$ cat src/rtl/simple_bus_arbiter.sv
`default_nettype none
// ============================================================================
// Module   : simple_bus_arbiter
// Brief    : Two-master round-robin arbiter for the simple_bus slave port,
//            with a bounded slave-response timeout.
// Revision : 1.0 - initial release
// ============================================================================
module simple_bus_arbiter #(
  parameter int AW      = 8,
  parameter int DW      = 8,
  parameter int TIMEOUT = 16
) (
  input  logic          clk,
  input  logic          rst_n,
  input  logic          m0_req,
  input  logic          m0_rw,
  input  logic [AW-1:0] m0_addr,
  input  logic [DW-1:0] m0_wdata,
  output logic [DW-1:0] m0_rdata,
  output logic          m0_valid,
  output logic          m0_err,
  input  logic          m1_req,
  input  logic          m1_rw,
  input  logic [AW-1:0] m1_addr,
  input  logic [DW-1:0] m1_wdata,
  output logic [DW-1:0] m1_rdata,
  output logic          m1_valid,
  output logic          m1_err,
  output logic          s_req,
  output logic          s_rw,
  output logic [AW-1:0] s_addr,
  output logic [DW-1:0] s_wdata,
  input  logic [DW-1:0] s_rdata,
  input  logic          s_valid,
  output logic [1:0]    gnt,
  output logic          busy
);

  localparam int            CW        = $clog2(TIMEOUT);
  localparam logic [CW-1:0] C_CNT_MAX = CW'(TIMEOUT - 1);

  typedef enum logic [1:0] {
    S_IDLE = 2'd0,
    S_XFER = 2'd1,
    S_DONE = 2'd2
  } state_t;

  state_t        r_state;
  state_t        w_state_next;
  logic          r_last;
  logic          r_owner;
  logic [CW-1:0] r_cnt;
  logic          w_any;
  logic          w_win;
  logic          w_expire;

  // On contention the master that was not served last wins.
  assign w_any    = m0_req | m1_req;
  assign w_win    = (m0_req & m1_req) ? ~r_last : m1_req;
  assign w_expire = (r_cnt == C_CNT_MAX);
  assign busy     = (r_state != S_IDLE);

  always_ff @(posedge clk or negedge rst_n) begin
    if (!rst_n) begin
      r_state <= S_IDLE;
    end else begin
      r_state <= w_state_next;
    end
  end

  always_comb begin
    w_state_next = r_state;
    case (r_state)
      S_IDLE:  if (w_any) w_state_next = S_XFER;
      S_XFER:  if (s_valid || w_expire) w_state_next = S_DONE;
      S_DONE:  w_state_next = S_IDLE;
      default: w_state_next = S_IDLE;
    endcase
  end

  always_ff @(posedge clk or negedge rst_n) begin
    if (!rst_n) begin
      r_last   <= 1'b1;
      r_owner  <= 1'b0;
      r_cnt    <= '0;
      s_req    <= 1'b0;
      s_rw     <= 1'b0;
      s_addr   <= '0;
      s_wdata  <= '0;
      gnt      <= 2'b00;
      m0_rdata <= '0;
      m0_valid <= 1'b0;
      m0_err   <= 1'b0;
      m1_rdata <= '0;
      m1_valid <= 1'b0;
      m1_err   <= 1'b0;
    end else begin
      case (r_state)
        S_IDLE: begin
          if (w_any) begin
            s_req   <= 1'b1;
            s_rw    <= w_win ? m1_rw    : m0_rw;
            s_addr  <= w_win ? m1_addr  : m0_addr;
            s_wdata <= w_win ? m1_wdata : m0_wdata;
            gnt     <= w_win ? 2'b10 : 2'b01;
            r_owner <= w_win;
            r_cnt   <= '0;
          end
        end
        S_XFER: begin
          // A response on the expiry cycle still counts as success.
          if (s_valid || w_expire) begin
            s_req <= 1'b0;
            if (r_owner) begin
              m1_valid <= 1'b1;
              m1_err   <= ~s_valid;
              m1_rdata <= s_valid ? s_rdata : {DW{1'b1}};
            end else begin
              m0_valid <= 1'b1;
              m0_err   <= ~s_valid;
              m0_rdata <= s_valid ? s_rdata : {DW{1'b1}};
            end
          end else begin
            r_cnt <= r_cnt + 1'b1;
          end
        end
        S_DONE: begin
          gnt    <= 2'b00;
          r_last <= r_owner;
          if (r_owner) begin
            m1_valid <= 1'b0;
            m1_err   <= 1'b0;
          end else begin
            m0_valid <= 1'b0;
            m0_err   <= 1'b0;
          end
        end
        default: ;
      endcase
    end
  end

endmodule
`default_nettype wire
$ cat config.mk
export PLATFORM = ihp-sg13g2
export DESIGN_NAME = simple_bus_arbiter
export DESIGN_NICKNAME = d
export VERILOG_FILES = /design/src/rtl/simple_bus_arbiter.sv
export SDC_FILE = /design/constraint.sdc
export NUM_CORES = 1
export LEC_CHECK = 0
export BUFFER_PORTS_ARGS = -buffer_cell sg13g2_buf_2
export CAP_MARGIN = 25
export CORE_AREA = 24 24 113 116
export CTS_CLUSTER_SIZE = 5
export DETAILED_ROUTE_END_ITERATION = 8
export DIE_AREA = 0 0 137 140
export GPL_TIMING_DRIVEN = 0
export PLACE_DENSITY = 0.89
export SYNTH_ARGS = -nofsm -noshare
export SYNTH_HDL_FRONTEND = slang
export SYNTH_SLANG_ARGS = --single-unit
$ cat constraint.sdc
create_clock -name clk -period 3.22 [get_ports clk]
set_clock_uncertainty 0.15 [all_clocks]
set_input_delay 0.644 -clock clk [delete_from_list [all_inputs] [get_ports clk]]
set_output_delay 0.644 -clock clk [all_outputs]
set_load 0.005 [all_outputs]
# Yosys cells after proc, flatten, opt, wreduce, memory -nomap -nowiden
# Index checks and enable logic that the tools add are counted.
totals:
  regBits: 48
  inputBits: 47
  out_inout_bits: 41
  elab_cells: 77
classes:
  add_sub_neg: 1
  eq_ne: 10
  muxes: 31
  bitwise: 5
  n_reduce_logical: 15
ops:
  columns: ["cell", "count"]
  rows:
  - ["$mux 8", 3]
  - ["$mux 1", 14]
  - ["$ne 2x2->1 const B", 7]
  - ["$reduce_and 3->1", 4]
  - ["$pmux 1 s2", 5]
  - ["$mux 2", 4]
  - ["$mux 4", 2]
  - ["$pmux 2 s2", 2]
  - ["$pmux 4 s2", 1]
  - ["$reduce_and 4->1", 2]
  - ["$reduce_bool 2->1", 4]
  - ["$reduce_and 2->1", 3]
  - ["$add 4x1->4 const B", 1]
  - ["$eq 4x4->1 const B", 1]
  - ["$not 1->1", 3]
  - ["$eq 2x1->1 const B", 1]
  - ["$eq 2x2->1 const B", 1]
  - ["$logic_not 2->1", 1]
  - ["$and 1x1->1", 1]
  - ["$logic_or 1x1->1", 1]
  - ["$or 1x1->1", 1]

# Longest topological paths before layout
# Gate-level depths: netlist (run 1).
depth:
  word_depth: 5
  mapped_depth: 7

# Worst setup path after synthesis (run 1)
# Ideal clock, no wire load.
synth_path:
  kind: "input-to-reg"
  start: "input m1_req"
  end: "register s_wdata[5]"
  setup_time_ps: 117
  t_arrival_ps: 1188
  t_required_ps: 2953
  path_slack_ps: 1765
  cell_stages: 5
  path_buffers: 1
  cell_sequence: "nand2b_1 nor3_2 buf_2 a22oi_1 nand2_1"
synth_between:
  elab_chain_len: 3
  word_cells_on_any_way: 5
synth_lines:
  columns: ["element", "line_no", "text"]
  rows:
  - ["start, declared", "22", "input logic m1_req,"]
  - ["$and 1x1->1", "59", "assign w_win = (m0_req & m1_req) ? ~r_last : m1_req;"]
  - ["$mux 1", "59", null]
  - ["$mux 8", "104", "s_wdata <= w_win ? m1_wdata : m0_wdata;"]
  - ["end signal, assigned", "104", null]
  - ["end, declared", "32", "output logic [DW-1:0] s_wdata,"]
# Several ways; a longest one is shown, not always the timed one.
# A chain may end at the register's enable or synchronous reset.

# Worst setup path after layout (run 1)
layout_path:
  start: "register r_state[1]"
  end: "output busy"
layout_between:
  elab_chain_len: 1
layout_lines:
  columns: ["element", "line_no", "text"]
  rows:
  - ["start, declared", "48", "state_t r_state;"]
  - ["start signal, assigned", "67", "r_state <= w_state_next;"]
  - ["$reduce_bool 2->1", "61", "assign busy = (r_state != S_IDLE);"]
  - ["end, declared", "36", "output logic busy"]
# Every way passes these cells.

==> results of run 1 <==
metrics by stage:
| stage | setup WS (ps) | hold slack [ps] | util (%) |
|---|---|---|---|
| floorplan | 1760 | 121 | - |
| global placement | 1530 | 122 | 60.2 |
| detailed placement | 1340 | 125 | 62.1 |
| CTS | 1470 | 138 | 63.8 |
| global route | 1380 | 164 | 63.8 |
| finish | 1490 | 140 | 63.8 |
critical path, cell delays in order, from the launching register on:
cell	delay, ps
dfrbpq_1	210
buf_16	90
buf_1	150
nor2_2	140
inv_1	50
buf_2	80
power by group:
part	total [mW]	internal, mW	switching, mW
clock network	0.222	0.103	0.119
logic	0.631	0.305	0.326
registers	1.26	1.16	0.106
final cells by class:
cell class | count | area (sq um) | share of cell area, %
Multi-Input combinational cell | 138 | 1270 | 25.8
Timing Repair Buffer | 108 | 942 | 19.1
Buffer | 8 | 103 | 2.10
Clock buffer | 9 | 131 | 2.65
Sequential cell | 48 | 2350 | 47.7
Inverter | 24 | 131 | 2.65
final timing paths:
| kind | slack (ps) | to | startpoint | depth (start not counted) |
|---|---|---|---|---|
| worst max-delay path | 1490 | busy | r_state[1]$_DFFE_PN0P_ | 5 |
| worst min-delay path | 140 | m1_rdata[4]$_DFFE_PN0P_ | m1_rdata[4]$_DFFE_PN0P_ | 2 |
| worst max register to register | 1540 | s_addr[3]$_DFFE_PN0P_ | r_state[1]$_DFFE_PN0P_ | 10 |
| worst min register to register | 140 | m1_rdata[4]$_DFFE_PN0P_ | m1_rdata[4]$_DFFE_PN0P_ | 2 |
| max in group asynchronous | 1790 | m1_rdata[0]$_DFFE_PN0P_ | rst_n | 4 |
| min in group asynchronous | 770 | r_state[0]$_DFFE_PN0P_ | rst_n | 3 |
sequential cells by signal (all words and copies together) (netlist names), 2 cells and up:
signal	flops
s_wdata	8
r_state	2
r_cnt	4
m1_rdata	8
m0_rdata	8
s_addr	8
gnt	2
cell families after synthesis:
logic type / Yosys count
AO/OA/AOI/OAI: 54
buffers and inverters: 32
flip-flops: 48
multiplexers: 1
AND/OR/NAND/NOR: 83
placed cells by master (no fill, tap or decap), types with 3 or more instances in the layout:
cell and instances:
nor2_2 3, a21oi_1 7, buf_1 24, inv_1 24
nand3_1 3, o21ai_1 11, a21o_1 3, nand2_1 44
nor2_1 10, a22oi_1 33, buf_4 9, dfrbpq_1 48
and2_1 3, buf_2 91, nand2b_1 6
metal layers:
| metal | up-vias | track usage (%) |
|---|---|---|
| Metal1 | 1018 | - |
| Metal4 | 0 | 0 |
| Metal5 | - | 0 |
| Metal2 | 882 | 15.6 |
| Metal3 | 39 | 11.4 |
==> flow_metrics.py, run 1 <==
metrics = {
    "routing": {
        "drt_first_iter_violations": 137,
        "num_vias": 1939,
        "via_per_inst": 5.79,
        "routed_wl_mm": 9.32,
        "wl_per_cell_um": 27.8,
        "drc": 0,
        "top_layer": "Metal4",
        "dr.pass1.iters": 4,
        "metal3_length_mm": 4.78,
        "wl_metal4_um": 173,
        "ant_nets": 0,
        "metal2_length_mm": 4.37,
    },
    "synth": {
        "synth_simple_gate_area_share_pct": 17.9,
        "synth_compound_gate_area_share_pct": 14.5,
        "yosysWarnings": 1,
        "synth_xor_area_share_pct": 0,
        "synth_seq_cells": 48,
        "synth.distinct_cells": 25,
        "ys_seq_area_share_pct": 61.0,
        "synth_area_sq_um": 3860,
        "synth_comb_area_leader": "simple AND/OR/NAND/NOR gates",
        "synth_area_per_cell_sq_um": 17.7,
        "yosysMostFrequentCell": "dfrbpq_1",
        "synthMuxAreaShare_pct": 0.471,
        "synth_commonest_cells": "48 x dfrbpq_1, 44 x nand2_1, 33 x a22oi_1, 24 x inv_1, 11 x o21ai_1",
        "synth_area_leaders": "dfrbpq_1 61%, a22oi_1 9.3%, nand2_1 8.3%, inv_1 3.4%, o21ai_1 2.6%",
        "syn_inst": 218,
        "synth_top_flop_cell": "dfrbpq_1",
        "synth_top_area_share_pct": 61.0,
        "synth_nets": 265,
        "synth_top_area_cell": "dfrbpq_1",
    },
    "cts": {
        "ctsHoldBuffers": 0,
        "cts.sinks": 48,
        "clock-root-buffer": "buf_4",
        "htreeDepth": 3,
        "postCtsSetupRepairBufs": 0,
        "clk_pin_slew_ps": 40,
        "cts_buffers": 9,
        "cts_tree": "done",
        "cts_resized": 0,
        "clockBufferDepth": 2,
        "clk_latency_ps": 230,
    },
    "setup_path": {
        "end_kind": "primary output",
        "crit_path_start_kind": "flip-flop",
        "crit_arrival_ps": 940,
        "cp_max_fo": 8,
        "crit_type": "flip-flop to primary output",
        "worst_ep_required_time_ps": 2430,
    },
    "sta": {
        "drv_fanout": 0,
        "rsz0062_at_grt": "no",
        "max_freq_mhz": 578,
        "hold_viol_final": 0,
        "period_minus_slack_ps": 1730,
        "slew_headroom_pct": 89.4,
        "tightest_slew_ps": 265,
        "tns_ps": 0,
        "slew_viol_final": 0,
        "timing.final.crit_share_pct": 53.7,
        "setup_viol": 0,
    },
    "floorplan": {
        "die_y_um": 140,
        "initial_core_util_pct": 49.9,
        "core_sq_um": 7720,
        "tapCellCount": 0,
        "ios": 88,
        "die_w_um": 137,
        "dieArea_sq_um": 19200,
        "num_rows": 23,
    },
    "placement": {
        "placedInstanceArea_sq_um": 4800,
        "dp_cells": 326,
        "io_buffer_count": 87,
        "gp_congestion": 0.558,
        "place_hpwl_mm": 7.65,
    },
    "global_routing": {
        "grt_pass1_wl_mm": 14.3,
        "grt-ovfl-total": 0,
        "grt_usage_pct": 6.61,
        "grt_max_degree": 9,
        "antenna_found_initial": 0,
        "grt_pass1_vias": 2122,
    },
    "pwr": {
        "power.density_nw_per_um2": 429,
        "p_leak_nw": 206,
        "power.total_mw": 2.12,
        "peakVddDrop_uv": 4620,
    },
    "final_layout": {
        "stdcell_area_sq_um": 4930,
        "final_nets": 384,
        "n_antenna_cell": 0,
        "area_growth_pct": 27.8,
        "instances_no_fill": 335,
        "drive_above_1_share_pct": 32.2,
        "fillers": 393,
    },
    "hold_path": {
        "hold_class": "flip-flop to flip-flop",
    },
    "job": {
        "drv_cap": 0,
    },
    "run_status": {
        "status": "completed",
    },
}
No activity file was read; power rests on OpenSTA's default activity.
==> run 2, diff against run 1 <==
ABC_AREA = 1   (was unset)
CORE_AREA = 24 24 120 123   (was 24 24 113 116)
DIE_AREA = 0 0 144 147   (was 0 0 137 140)
PLACE_DENSITY = 0.85   (was 0.89)
clock period = 1.5 ns   (was 3.22 ns; I/O delays follow)
==> flow_metrics.py, run 2 <==
metrics = {
    "setup_path": {
        "cp_common_cell": "nand2_2",
        "crit_type": "flip-flop to flip-flop",
        "crit_arrival_ps": 1370,
        "crit_path_start_kind": "flip-flop",
        "path_cells": "nand2_2 -> nor2b_2 -> nand2_2 -> nand2_2 -> buf_2 -> nand3_1 -> buf_4 -> buf_1 -> nand2_1 -> nand2_1",
        "end_kind": "flip-flop",
        "cpLargestDelayFamily": "simple AND/OR/NAND/NOR gates",
        "max_stage_delay_ps": 230,
        "cp_max_fo": 8,
        "cp_num_buf_inv": 3,
        "worst_ep_required_time_ps": 1460,
        "crit_slowest_cell": "dfrbpq_1",
    },
    "sta": {
        "period_minus_slack_ps": 1410,
        "slew_headroom_pct": 90.6,
        "setup_viol": 0,
        "timing.final.crit_share_pct": 94.0,
        "tightest_slew_ps": 235,
        "tns_ps": 0,
        "hold_viol_final": 0,
        "fin_ws_ps": 90.0,
        "max_freq_mhz": 709,
        "slew_viol_final": 0,
        "rsz0062_at_grt": "no",
        "drv_fanout": 0,
    },
    "global_routing": {
        "antenna_found_initial": 0,
        "grt-ovfl-total": 0,
        "grt_usage_pct": 6.35,
        "grt_pass1_vias": 2206,
        "grt_pass1_wl_mm": 14.9,
        "grt_max_degree": 9,
    },
    "pwr": {
        "power.total_mw": 4.71,
        "p_leak_nw": 273,
        "peakVddDrop_uv": 17300,
        "power.density_nw_per_um2": 907,
    },
    "floorplan": {
        "dieArea_sq_um": 21200,
        "tapCellCount": 0,
        "core_sq_um": 9070,
        "num_rows": 25,
        "die_w_um": 144,
        "ios": 88,
        "initial_core_util_pct": 45.2,
        "die_y_um": 147,
    },
    "job": {
        "drv_cap": 0,
    },
    "routing": {
        "via_per_inst": 5.87,
        "wl_metal4_um": 631,
        "ant_nets": 0,
        "dr.pass1.iters": 4,
        "metal3_length_mm": 3.99,
        "num_vias": 2200,
        "metal2_length_mm": 5.30,
        "routed_wl_mm": 9.91,
        "drt_first_iter_violations": 152,
        "top_layer": "Metal4",
        "drc": 0,
        "wl_per_cell_um": 26.4,
    },
    "synth": {
        "syn_inst": 256,
        "ys_seq_area_share_pct": 57.3,
        "synth_top_flop_cell": "dfrbpq_1",
        "synth_area_per_cell_sq_um": 16.0,
        "synth_top_area_cell": "dfrbpq_1",
        "synth_area_leaders": "dfrbpq_1 57%, nand2_1 19%, nand3_1 5.7%, nand4_1 4.2%, nand2b_1 2.0%",
        "synth_area_sq_um": 4100,
        "yosysWarnings": 1,
        "synth_seq_cells": 48,
        "synth_top_area_share_pct": 57.3,
        "synth_commonest_cells": "105 x nand2_1, 48 x dfrbpq_1, 26 x nand3_1, 16 x nand4_1, 10 x inv_1",
        "synth.distinct_cells": 19,
        "synth_nets": 303,
        "yosysMostFrequentCell": "nand2_1",
    },
    "final_layout": {
        "drive_above_1_share_pct": 31.7,
        "fillers": 498,
        "n_antenna_cell": 0,
        "final_nets": 424,
        "stdcell_area_sq_um": 5200,
        "layout_common_cells": "105 x nand2_1, 95 x buf_2, 48 x dfrbpq_1, 26 x nand3_1, 22 x buf_1",
        "area_growth_pct": 26.7,
        "final_common_cell": "nand2_1",
    },
    "placement": {
        "place_hpwl_mm": 8.26,
        "io_buffer_count": 86,
        "pre_cts_slack_ps": -128,
        "gp_congestion": 0.551,
        "placedInstanceArea_sq_um": 5060,
    },
    "cts": {
        "cts.sinks": 48,
        "ctsHoldBuffers": 0,
        "cts_buffers": 9,
        "clockBufferDepth": 2,
        "clk_pin_slew_ps": 50,
        "cts_tree": "done",
        "clk_latency_ps": 230,
        "htreeDepth": 3,
        "clock-root-buffer": "buf_4",
    },
    "hold_path": {
        "hold_class": "input port to flip-flop",
    },
    "run_status": {
        "status": "completed",
    },
}
run 2: cell types whose count changed after synthesis, sizes merged, moves of 2 or more:
| cell | delta |
|---|---|
| nand2 | +63 |
| a22oi | -33 |
| nand3 | +23 |
| inv | -14 |
| nand4 | +14 |
| o21ai | -7 |
| buf | +6 |
| nor2 | -5 |
| a21o | -2 |
| and2 | -2 |
| nand2b | +2 |
| nor4 | -2 |
run 2: power by group:
part / total, mW / internal, mW / switching [mW]
clock network: 0.481 / 0.220 / 0.260
logic: 1.48 / 0.698 / 0.778
registers: 2.76 / 2.55 / 0.205
total: 4.71 / 3.47 / 1.24
run 2: per-stage QoR:
step | hold WS [ps] | instances | util [%]
6_report | 99.7 | 375 | 57.3
5_1_grt | 81.8 | 375 | 57.3
4_1_cts | 93.4 | 375 | 57.2
3_5_place_dp | 128 | 366 | 55.7
3_3_place_gp | 125 | 342 | 53.8
2_1_floorplan | 118 | 256 | -
run 2: what timing repair did:
action	in CTS	in global routing
endpoints found under the setup margin	0	23
resized for setup	0	5
setup buffers	0	0
run 2: worst register-to-register path, stage by stage, from the launching register on:
cell      delay, ps
dfrbpq_1        230
nand2_2          80
nor2b_2          80
nand2_2          90
nand2_2          50
buf_2           130
nand3_1         110
buf_4           100
buf_1           140
nand2_1          70
nand2_1          60
run 2: metal layers:
| metal | track usage [%] | vias up |
|---|---|---|
| Metal2 | 16.9 | 996 |
| Metal5 | 0 | - |
| Metal3 | 9.10 | 90 |
| Metal4 | 0.454 | 0 |
| Metal1 | - | 1114 |
run 2: path summary, 6_finish.rpt:
check                                        start  cells after the start                       to  slack (ps)
max                           r_cnt[0]$_DFFE_PN0P_                     10  m1_rdata[7]$_DFFE_PN0P_          90
max reg2reg                   r_cnt[0]$_DFFE_PN0P_                     10  m1_rdata[7]$_DFFE_PN0P_          90
min                                    m1_wdata[1]                      3   s_wdata[1]$_DFFE_PN0P_         100
min reg2reg                m0_rdata[6]$_DFFE_PN0P_                      2  m0_rdata[6]$_DFFE_PN0P_         140
max in group asynchronous                    rst_n                      4       gnt[1]$_DFFE_PN0P_         390
min in group asynchronous                    rst_n                      2   s_wdata[3]$_DFFE_PN0P_         250
run 2: area by class of cell:
type	count	area, sq um	area share, %
plain buffers	14	178	3.42
clock buffers	9	131	2.51
inverters	10	54.4	1.05
multi-input cells	184	1520	29.2
flip-flops and latches	48	2350	45.3
repair buffers	110	963	18.5
run 2: kinds of logic after synthesis:
group,Yosys count,share of synthesized area [%]
AND/OR/NAND/NOR,173,34.5
flip-flops,48,57.3
buffers and inverters,24,5.66
AO/OA/AOI/OAI,11,2.52
==> run 3, diff against run 2 <==
RECOVER_POWER = 50   (was unset)
==> flow_metrics.py, run 3 (same netlist as run 2, synthesis figures left out) <==
metrics = {
    "sta": {
        "rsz0062_at_grt": "no",
        "tns_ps": 0,
        "hold_viol_final": 0,
        "slew_headroom_pct": 90.6,
        "drv_fanout": 0,
        "setup_viol": 0,
        "slew_viol_final": 0,
        "timing.final.crit_share_pct": 93.9,
        "fin_ws_ps": 92.2,
        "tightest_slew_ps": 237,
        "max_freq_mhz": 710,
        "period_minus_slack_ps": 1410,
    },
    "global_routing": {
        "grt_max_degree": 9,
        "use_metal3_pct": 9.10,
        "gr-max-usage-layer": "Metal2",
        "grtUsagemetal4_pct": 0.454,
        "antenna_found_initial": 0,
        "grt_pass1_vias": 2206,
        "grt_pass1_wl_mm": 14.9,
        "grt-ovfl-total": 0,
        "use_metal2_pct": 16.9,
        "grt_usage_pct": 6.35,
    },
    "hold_path": {
        "hold_class": "input port to flip-flop",
        "min_from": "m1_wdata[1]",
    },
    "cts": {
        "cts_tree": "done",
        "ctsHoldBuffers": 0,
        "cts_resized": 0,
        "cts_buffers": 9,
        "htreeDepth": 3,
        "cts.sinks": 48,
        "postCtsSetupRepairBufs": 0,
        "clk_latency_ps": 230,
        "clock-root-buffer": "buf_4",
        "clockBufferDepth": 2,
        "clk_pin_slew_ps": 50,
    },
    "final_layout": {
        "fin_util_pct": 56.5,
        "area_growth_pct": 24.9,
        "final_common_cell": "nand2_1",
        "layout_common_cells": "105 x nand2_1, 62 x buf_1, 55 x buf_2, 48 x dfrbpq_1, 26 x nand3_1",
        "drive_above_1_share_pct": 21.1,
        "instances_no_fill": 375,
        "n_antenna_cell": 0,
        "final_nets": 424,
    },
    "floorplan": {
        "initial_core_util_pct": 45.2,
        "die_y_um": 147,
        "die_w_um": 144,
        "tapCellCount": 0,
        "dieArea_sq_um": 21200,
        "core_sq_um": 9070,
        "num_rows": 25,
        "ios": 88,
    },
    "routing": {
        "drc": 0,
        "wl_per_cell_um": 26.3,
        "dr.pass1.iters": 4,
        "routed_wl_mm": 9.87,
        "ant_nets": 0,
        "num_vias": 2176,
        "via_per_inst": 5.80,
        "drt_first_iter_violations": 193,
    },
    "setup_path": {
        "crit_path_start_kind": "flip-flop",
        "reg2reg_from": "r_cnt[0]$_DFFE_PN0P_",
        "crit_type": "flip-flop to flip-flop",
        "end_kind": "flip-flop",
        "path_cells": "nand2_2 -> nor2b_2 -> nand2_2 -> nand2_2 -> buf_2 -> nand3_1 -> buf_4 -> buf_1 -> nand2_1 -> nand2_1",
        "max_stage_delay_ps": 230,
        "worst_ep_required_time_ps": 1460,
        "cp_common_cell": "nand2_2",
        "cp_max_fo": 8,
        "crit_arrival_ps": 1360,
        "cp-startpoint": "r_cnt[0]$_DFFE_PN0P_",
        "r2r_slack_ps": 90,
        "crit_slowest_cell": "dfrbpq_1",
    },
    "pwr": {
        "p_leak_nw": 272,
        "peakVddDrop_uv": 18900,
        "power.total_mw": 4.60,
        "power.density_nw_per_um2": 898,
    },
    "placement": {
        "dp_cells": 366,
        "place_hpwl_mm": 8.26,
        "pre_cts_slack_ps": -128,
        "io_buffer_count": 86,
        "gp_congestion": 0.551,
    },
    "run_status": {
        "status": "completed",
    },
    "job": {
        "drv_cap": 0,
    },
}
## run 3: cell count changes in the layout (fill, tap and decap cells not counted)
cell / previous run / this run
buf_1: 22 / 62
buf_2: 95 / 55
## run 3: layout make-up
class | instances | area (sq um)
Buffer | 14 | 178
Clock buffer | 9 | 131
Fill cell | 520 | 3950
Inverter | 10 | 54.4
Multi-Input combinational cell | 184 | 1520
Sequential cell | 48 | 2350
Timing Repair Buffer | 110 | 891
## run 3: power by group
group	switching, mW	total, mW	internal [mW]
combinational	0.773	1.37	0.598
sequential	0.198	2.75	2.55
clock	0.259	0.480	0.220
total	1.23	4.60	3.37
## run 3: final timing paths
check,to,cells past startpoint
hold / removal,s_wdata[1]$_DFFE_PN0P_,3
min in group asynchronous,s_wdata[3]$_DFFE_PN0P_,2
max in group asynchronous,gnt[1]$_DFFE_PN0P_,4
hold reg to reg,m0_rdata[1]$_DFFE_PN0P_,2
setup / recovery,m1_rdata[7]$_DFFE_PN0P_,10
setup reg to reg,m1_rdata[7]$_DFFE_PN0P_,10
## run 3: per-layer routing
metal	vias to the layer above	routed length (um)
Metal1	1112	-
Metal2	969	5210
Metal3	95	3980
Metal4	0	686
Metal5	-	0
## run 3: stage by stage
step	hold slack, ps	instance area (sq um)
2_1_floorplan	118	4100
3_3_place_gp	125	4880
3_5_place_dp	128	5060
4_1_cts	93.4	5190
5_1_grt	81.8	5120
6_report	101	5120
## run 3: critical path: cells and delay by family (launching register included)
family                 cells  cell delay [ps]
AND/OR/NAND/NOR            7              530
buffers and inverters      3              370
flip-flops                 1              230
